**src/rtl/pipe_ctrl.sv**
```systemverilog
// Stall/flush sequencer for the 5-register pipeline: merges stage stall requests
// with MEM-stage exceptions and delays the exception redirect until the buses drain.
module pipe_ctrl #(
    parameter int DRAIN_TO = 255,
    parameter int CNT_W    = 32
) (
    input  logic             clk,
    input  logic             rst,
    input  logic             if_sreq,
    input  logic             id_sreq,
    input  logic             ex_sreq,
    input  logic             mem_sreq,
    input  logic             excp_req,
    input  logic [31:0]      excp_tgt,
    input  logic             ibus_busy,
    input  logic             dbus_busy,
    input  logic             cnt_clr,
    output logic [4:0]       stall,
    output logic [4:0]       flush,
    output logic             redirect,
    output logic [31:0]      flush_pc,
    output logic             bus_abort,
    output logic [CNT_W-1:0] stall_cnt,
    output logic [1:0]       state_dbg
);

    typedef enum logic [1:0] {
        RUN   = 2'd0,
        DRAIN = 2'd1,
        REDIR = 2'd2
    } state_t;

    localparam int DW = (DRAIN_TO > 1) ? $clog2(DRAIN_TO) : 1;
    localparam logic [DW-1:0] DRAIN_LAST = DW'(DRAIN_TO - 1);

    state_t         state_q;
    state_t         state_d;
    logic [DW-1:0]  drain_q;
    logic [DW-1:0]  drain_d;
    logic [31:0]    tgt_q;
    logic [31:0]    tgt_d;
    logic           busy;

    assign busy      = ibus_busy | dbus_busy;
    assign state_dbg = state_q;

    always_comb begin
        state_d   = state_q;
        drain_d   = drain_q;
        tgt_d     = tgt_q;
        stall     = 5'b00000;
        flush     = 5'b00000;
        redirect  = 1'b0;
        flush_pc  = tgt_q;
        bus_abort = 1'b0;

        case (state_q)
            RUN: begin
                if (excp_req) begin
                    if (!busy) begin
                        flush    = 5'b11111;
                        redirect = 1'b1;
                        flush_pc = excp_tgt;
                    end else begin
                        // Freeze everything and remember where to go once the buses are quiet
                        stall   = 5'b11111;
                        tgt_d   = excp_tgt;
                        drain_d = '0;
                        state_d = DRAIN;
                    end
                end else if (mem_sreq) begin
                    stall = 5'b01111;
                    flush = 5'b10000;
                end else if (ex_sreq) begin
                    stall = 5'b00111;
                    flush = 5'b01000;
                end else if (id_sreq) begin
                    stall = 5'b00011;
                    flush = 5'b00100;
                end else if (if_sreq) begin
                    stall = 5'b00001;
                    flush = 5'b00010;
                end
            end
            DRAIN: begin
                stall = 5'b11111;
                if (!busy) begin
                    state_d = REDIR;
                end else if (drain_q == DRAIN_LAST) begin
                    bus_abort = 1'b1;
                    state_d   = REDIR;
                end else begin
                    drain_d = drain_q + DW'(1);
                end
            end
            REDIR: begin
                flush    = 5'b11111;
                redirect = 1'b1;
                state_d  = RUN;
            end
            default: begin
                state_d = RUN;
            end
        endcase

        // Outputs go quiet the instant reset asserts, not at the next edge
        if (rst) begin
            stall     = 5'b00000;
            flush     = 5'b00000;
            redirect  = 1'b0;
            flush_pc  = 32'h0;
            bus_abort = 1'b0;
        end
    end

    always_ff @(posedge clk or posedge rst) begin
        if (rst) begin
            state_q   <= RUN;
            drain_q   <= '0;
            tgt_q     <= 32'h0;
            stall_cnt <= '0;
        end else begin
            state_q <= state_d;
            drain_q <= drain_d;
            tgt_q   <= tgt_d;
            if (cnt_clr) begin
                stall_cnt <= '0;
            end else if (stall[0] && (stall_cnt != '1)) begin
                stall_cnt <= stall_cnt + CNT_W'(1);
            end
        end
    end

endmodule
```
**config.mk**
```make
export PLATFORM = asap7
export DESIGN_NAME = pipe_ctrl
export DESIGN_NICKNAME = d
export VERILOG_FILES = /design/src/rtl/pipe_ctrl.sv
export SDC_FILE = /design/constraint.sdc
export NUM_CORES = 1
export LEC_CHECK = 0
export ABC_AREA = 1
export ABC_CLOCK_PERIOD_IN_PS = 700
export BUFFER_PORTS_ARGS = -buffer_cell BUFx2_ASAP7_75t_R
export CORE_MARGIN = 1
export CORE_UTILIZATION = 46
export CORNER = TC
export DETAILED_ROUTE_END_ITERATION = 7
export GPL_TIMING_DRIVEN = 0
export PLACE_DENSITY = 0.74
export SLEW_MARGIN = 15
export SYNTH_ARGS = -nofsm -noshare
export SYNTH_HDL_FRONTEND = slang
export SYNTH_SLANG_ARGS = --single-unit
```
**constraint.sdc**
```tcl
# times in ps, capacitances in fF
create_clock -name clk -period 700 [get_ports clk]
set_input_delay 210 -clock clk [delete_from_list [all_inputs] [get_ports clk]]
set_output_delay 210 -clock clk [all_outputs]
set_load 3 [all_outputs]
```
# Word level (Yosys, flattened, before mapping)
# Index checks and enable logic that the tools add are counted.
[classes]
add_sub_neg = 2
reduce_logical = 7
n_eq_ne = 9
muxes = 40
bitwise_logic = 1
[ops]
columns = ["cell", "n"]
rows = [
  ["$mux W32", 6],
  ["$mux W5", 7],
  ["$add A32 B1 Y32 const B", 1],
  ["$mux W8", 4],
  ["$ne A32 B32 Y1 const B", 1],
  ["$pmux W5 S2", 2],
  ["$pmux W8 S2", 1],
  ["$mux W2", 6],
  ["$add A8 B1 Y8 const B", 1],
  ["$eq A8 B8 Y1 const B", 1],
  ["$mux W1", 8],
  ["$mux W4", 2],
  ["$ne A2 B2 Y1 const B", 4],
  ["$mux W3", 2],
  ["$reduce_and A3 Y1", 2],
  ["$reduce_and A5 Y1", 1],
  ["$pmux W2 S2", 1],
  ["$reduce_bool A2 Y1", 2],
  ["$ne A3 B3 Y1 const B", 1],
  ["$eq A2 B1 Y1 const B", 1],
  ["$eq A2 B2 Y1 const B", 1],
  ["$logic_not A2 Y1", 1],
  ["$pmux W1 S2", 1],
  ["$logic_and A1 B1 Y1", 1],
  ["$or A1 B1 Y1", 1],
]
[word_totals]
output_inout_bits = 78
input_bits = 42
reg_bits = 74

# Logic depth before layout (Yosys ltp)
[logic_depth]
depth_word = 10
ltp_mapped = 11
depth_no_buf = 9

# Worst setup path after synthesis
# Ideal clock, no wire load.
[synth_timing]
path_kind = "input to output"
from = "input port rst"
to = "output port flush_pc[22]"
t_arrival_ps = 449.0
stages = 3
path_slack_ps = 41.0
path_cell_list = "INVx1 BUFx2 OA211x2"
[synth_between]
elab_chain_cells = 1
[synth_lines]
columns = ["item", "line_no", "rtl"]
rows = [
  ["start, declared", "8", "input logic rst,"],
  ["$mux W32", "107", "if (rst) begin"],
  ["end, declared", "21", "output logic [31:0] flush_pc,"],
]
# Every way passes these cells.

# Final worst setup path
[layout_timing]
from = "input port rst"
to = "output port flush_pc[25]"
# Same word-level chain as after synthesis.

==> metrics.txt <==
crit path kind primary input to output pin; GR Overflow Total 0; antenna-violating nets left 0; initial cell density of the core 47.1%; Area Growth Syn to Fin 22.0%; clk slew on worst S/H paths ~25 ps; DRT M2 WL around 680 um; Clock Latency Late Sink 66 ps; critical path startpoint category primary input; slowest stage delay, CP 51 ps; DP Area 92.0 um^2; Critical R2R Capture stall_cnt[16]$_DFFE_PP0P_; max-cap violations 0; global-route wire length before repair 2770 um; worst min-delay path endpoint drain_q[6]$_DFFE_PP0P_; PostCTS Resize Cnt 0; Num CTS Buffers 9; CTS sink count 74; Tmin final 675 ps; Simple-Gate Fraction of Synth Area 33.6%; # fillers 880; compound-gate portion of the synthesized area 21.7%; Vert. Die Dim 14.9 um; Async SR Flop Fraction 100%; area share of the largest cell type after synthesis 36.5%; Port Buffers between 100 and 150; setup TNS 0 ps; deepest clock path buffer count 2; dpl hpwl 1340 um; CP Capture Type output pin; Synth cell types 29; top cells by area, synth DFFASRHQNx1 37%, NOR2x1 13%, NAND2x1 8.8%; Core ar. 163 um^2; GP Congestion 0.574; post-synthesis sequential area ratio 36.5%; Crit. Startpoint rst; Design Area, Final 93.7 um^2; largest family of logic cells by synthesized area simple AND/OR/NAND/NOR gates; share of post-route cells with drive strength above 1 roughly 30%; Synth Area per Inst 0.130 um^2; CTS root buf BUFx4; initial DRC count about 110; CTS tree built; Mapped Cells 590; H-tree depth 3; CP max FO 38; mapped cell area about 77 um^2; power density cells 5200 nW/um^2; largest net degree at the start of global routing 39; Setup Skew 5.20 ps; worst hold path depth 1; final hold vios 0; Net count, final ~840; status finished clean; cell taking the most area after synthesis DFFASRHQNx1; r2r startpoint stall_cnt[0]$_DFFE_PP0P_; adder-cell share of the synthesized area 0%; Ports 120; row cnt between 40 and 50; # DRC 0; die area 223 um^2; Vias per Instance 6.65; antenna diode count 0; vias in the first global route 5632; CTS Hold Bufs 0; crit share post-route 96.5%; Slew Limit Fails 0; Post-Route WL 1700 um; die width 14.9 um; DR WL M4 162 um; worst slew pin tran 88.9 ps; Top FF cell, synth DFFASRHQNx1; Setup Fix Bufs, Post-CTS 0; Buf/Inv on CP 6; slew margin rel. 72.2%; reg2reg path depth 10; flops & latches, synth 74; Peak Freq around 1.5 GHz; RSZ-0062 raised after global routing no; xor/xnor cell area share of the yosys netlist less than 1%; Worst path top cell family by delay buffers and inverters; Critical Path AT 465 ps; Total GRT Usage 9.43%; Vias ~5.9k; drt wl/cell 1.91 um; Hold Startpoint drain_q[6]$_DFFE_PP0P_; CP Data Required Time between 400 and 500 ps; Slowest cell on crit path OA211x2; Hold Crit Class register to register; crit path cell chain BUFx2 > INVx1 > BUFx3 > BUFx16f > BUFx16f > OA211x2 > BUFx2; YS warnings 1; R2R Setup Slk 351 ps; DRT Pass-1 Iters 4; final setup fails 0; leakage 66.7 nW; M3 routed wirelength 806 um; Max IR drop VDD 0.00189 V
## layout make-up
type,count,area [um^2],share of cell area [%]
sequential,74,28.1,30.0
timing repair buffer,120,9.24,9.87
clock buffer,10,1.09,1.17
inverter,64,2.81,3.00
tie,74,3.24,3.46
buffer,33,2.93,3.13
clock inverter,6,0.612,0.654
multi-input combinational,418,42.9,45.8
tap,94,2.74,2.93
## state kept, by name (all words and copies together), names as in the netlist
name,count
drain_q,8
state_dbg,2
stall_cnt,32
tgt_q,32
## how the worst max path moves through the flow
stage                         to  slack [ps]  cells after the start
CTS                  flush_pc[3]          25                      9
floorplan           flush_pc[22]          41                      3
global placement    flush_pc[29]         -55                      5
detailed placement   flush_pc[5]          26                      9
finish              flush_pc[25]          25                      7
global route         flush_pc[3]          12                      9
## cells in the final DEF (no fill, tap or decap), types with 32 or more instances in the layout
cell type	netlist	final
INVx1	63	63
NAND3x1	35	35
AO21x1	47	47
BUFx2	26	143
OAI21x1	45	45
OA211x2	32	32
NAND2x1	77	77
DFFASRHQNx1	74	74
NOR2x1	110	110
TIEHIx1	1	74
## cell usage after synthesis (all sizes together), types with 6 or more instances
| cell type | instances |
|---|---|
| NOR2 | 113 |
| NAND2 | 80 |
| DFFASRHQN | 74 |
| INV | 64 |
| AO21 | 47 |
| OAI21 | 45 |
| NAND3 | 35 |
| BUF | 33 |
| OA211 | 32 |
| OA21 | 17 |
| AOI21 | 11 |
| AND3 | 9 |
| AND2 | 8 |
| OR3 | 6 |
## layer usage
metal  global-route usage (%)  part of all wire, %
M7                          0                    0
M3                       18.2                   47
M6                          0                    0
M4                       2.69                  9.5
M5                       2.65                  3.3
M2                       22.7                   40
## cell families after synthesis
logic type / Yosys count
AOI/OAI and AO/OA: 155
xor gates and xnor gates: 3
buffers and inverters: 97
DFF: 74
other: 1
and+or+nand+nor: 260
## where the power goes
part	leakage (nW)	total, mW	internal [mW]	switching, mW
sequential	11.5	0.171	0.142	0.0290
clock	2.08	0.0832	0.0330	0.0502
combinational	53.1	0.234	0.109	0.125
total	66.7	0.487	0.283	0.204
## metrics by stage
stage	power [mW]	cells	hold WS [ps]	setup slack [ps]	utilization, %
after global routing	0.505	893	60.6	12.4	57.4
after CTS	0.490	893	59.2	24.7	57.4
after floorplan	0.356	663	57.0	41.0	-
after detailed placement	0.407	877	60.3	25.7	56.4
final	0.487	893	58.7	24.7	57.4
after global placement	0.402	875	58.8	-55.1	56.0
(Power assumes the default switching activity.)
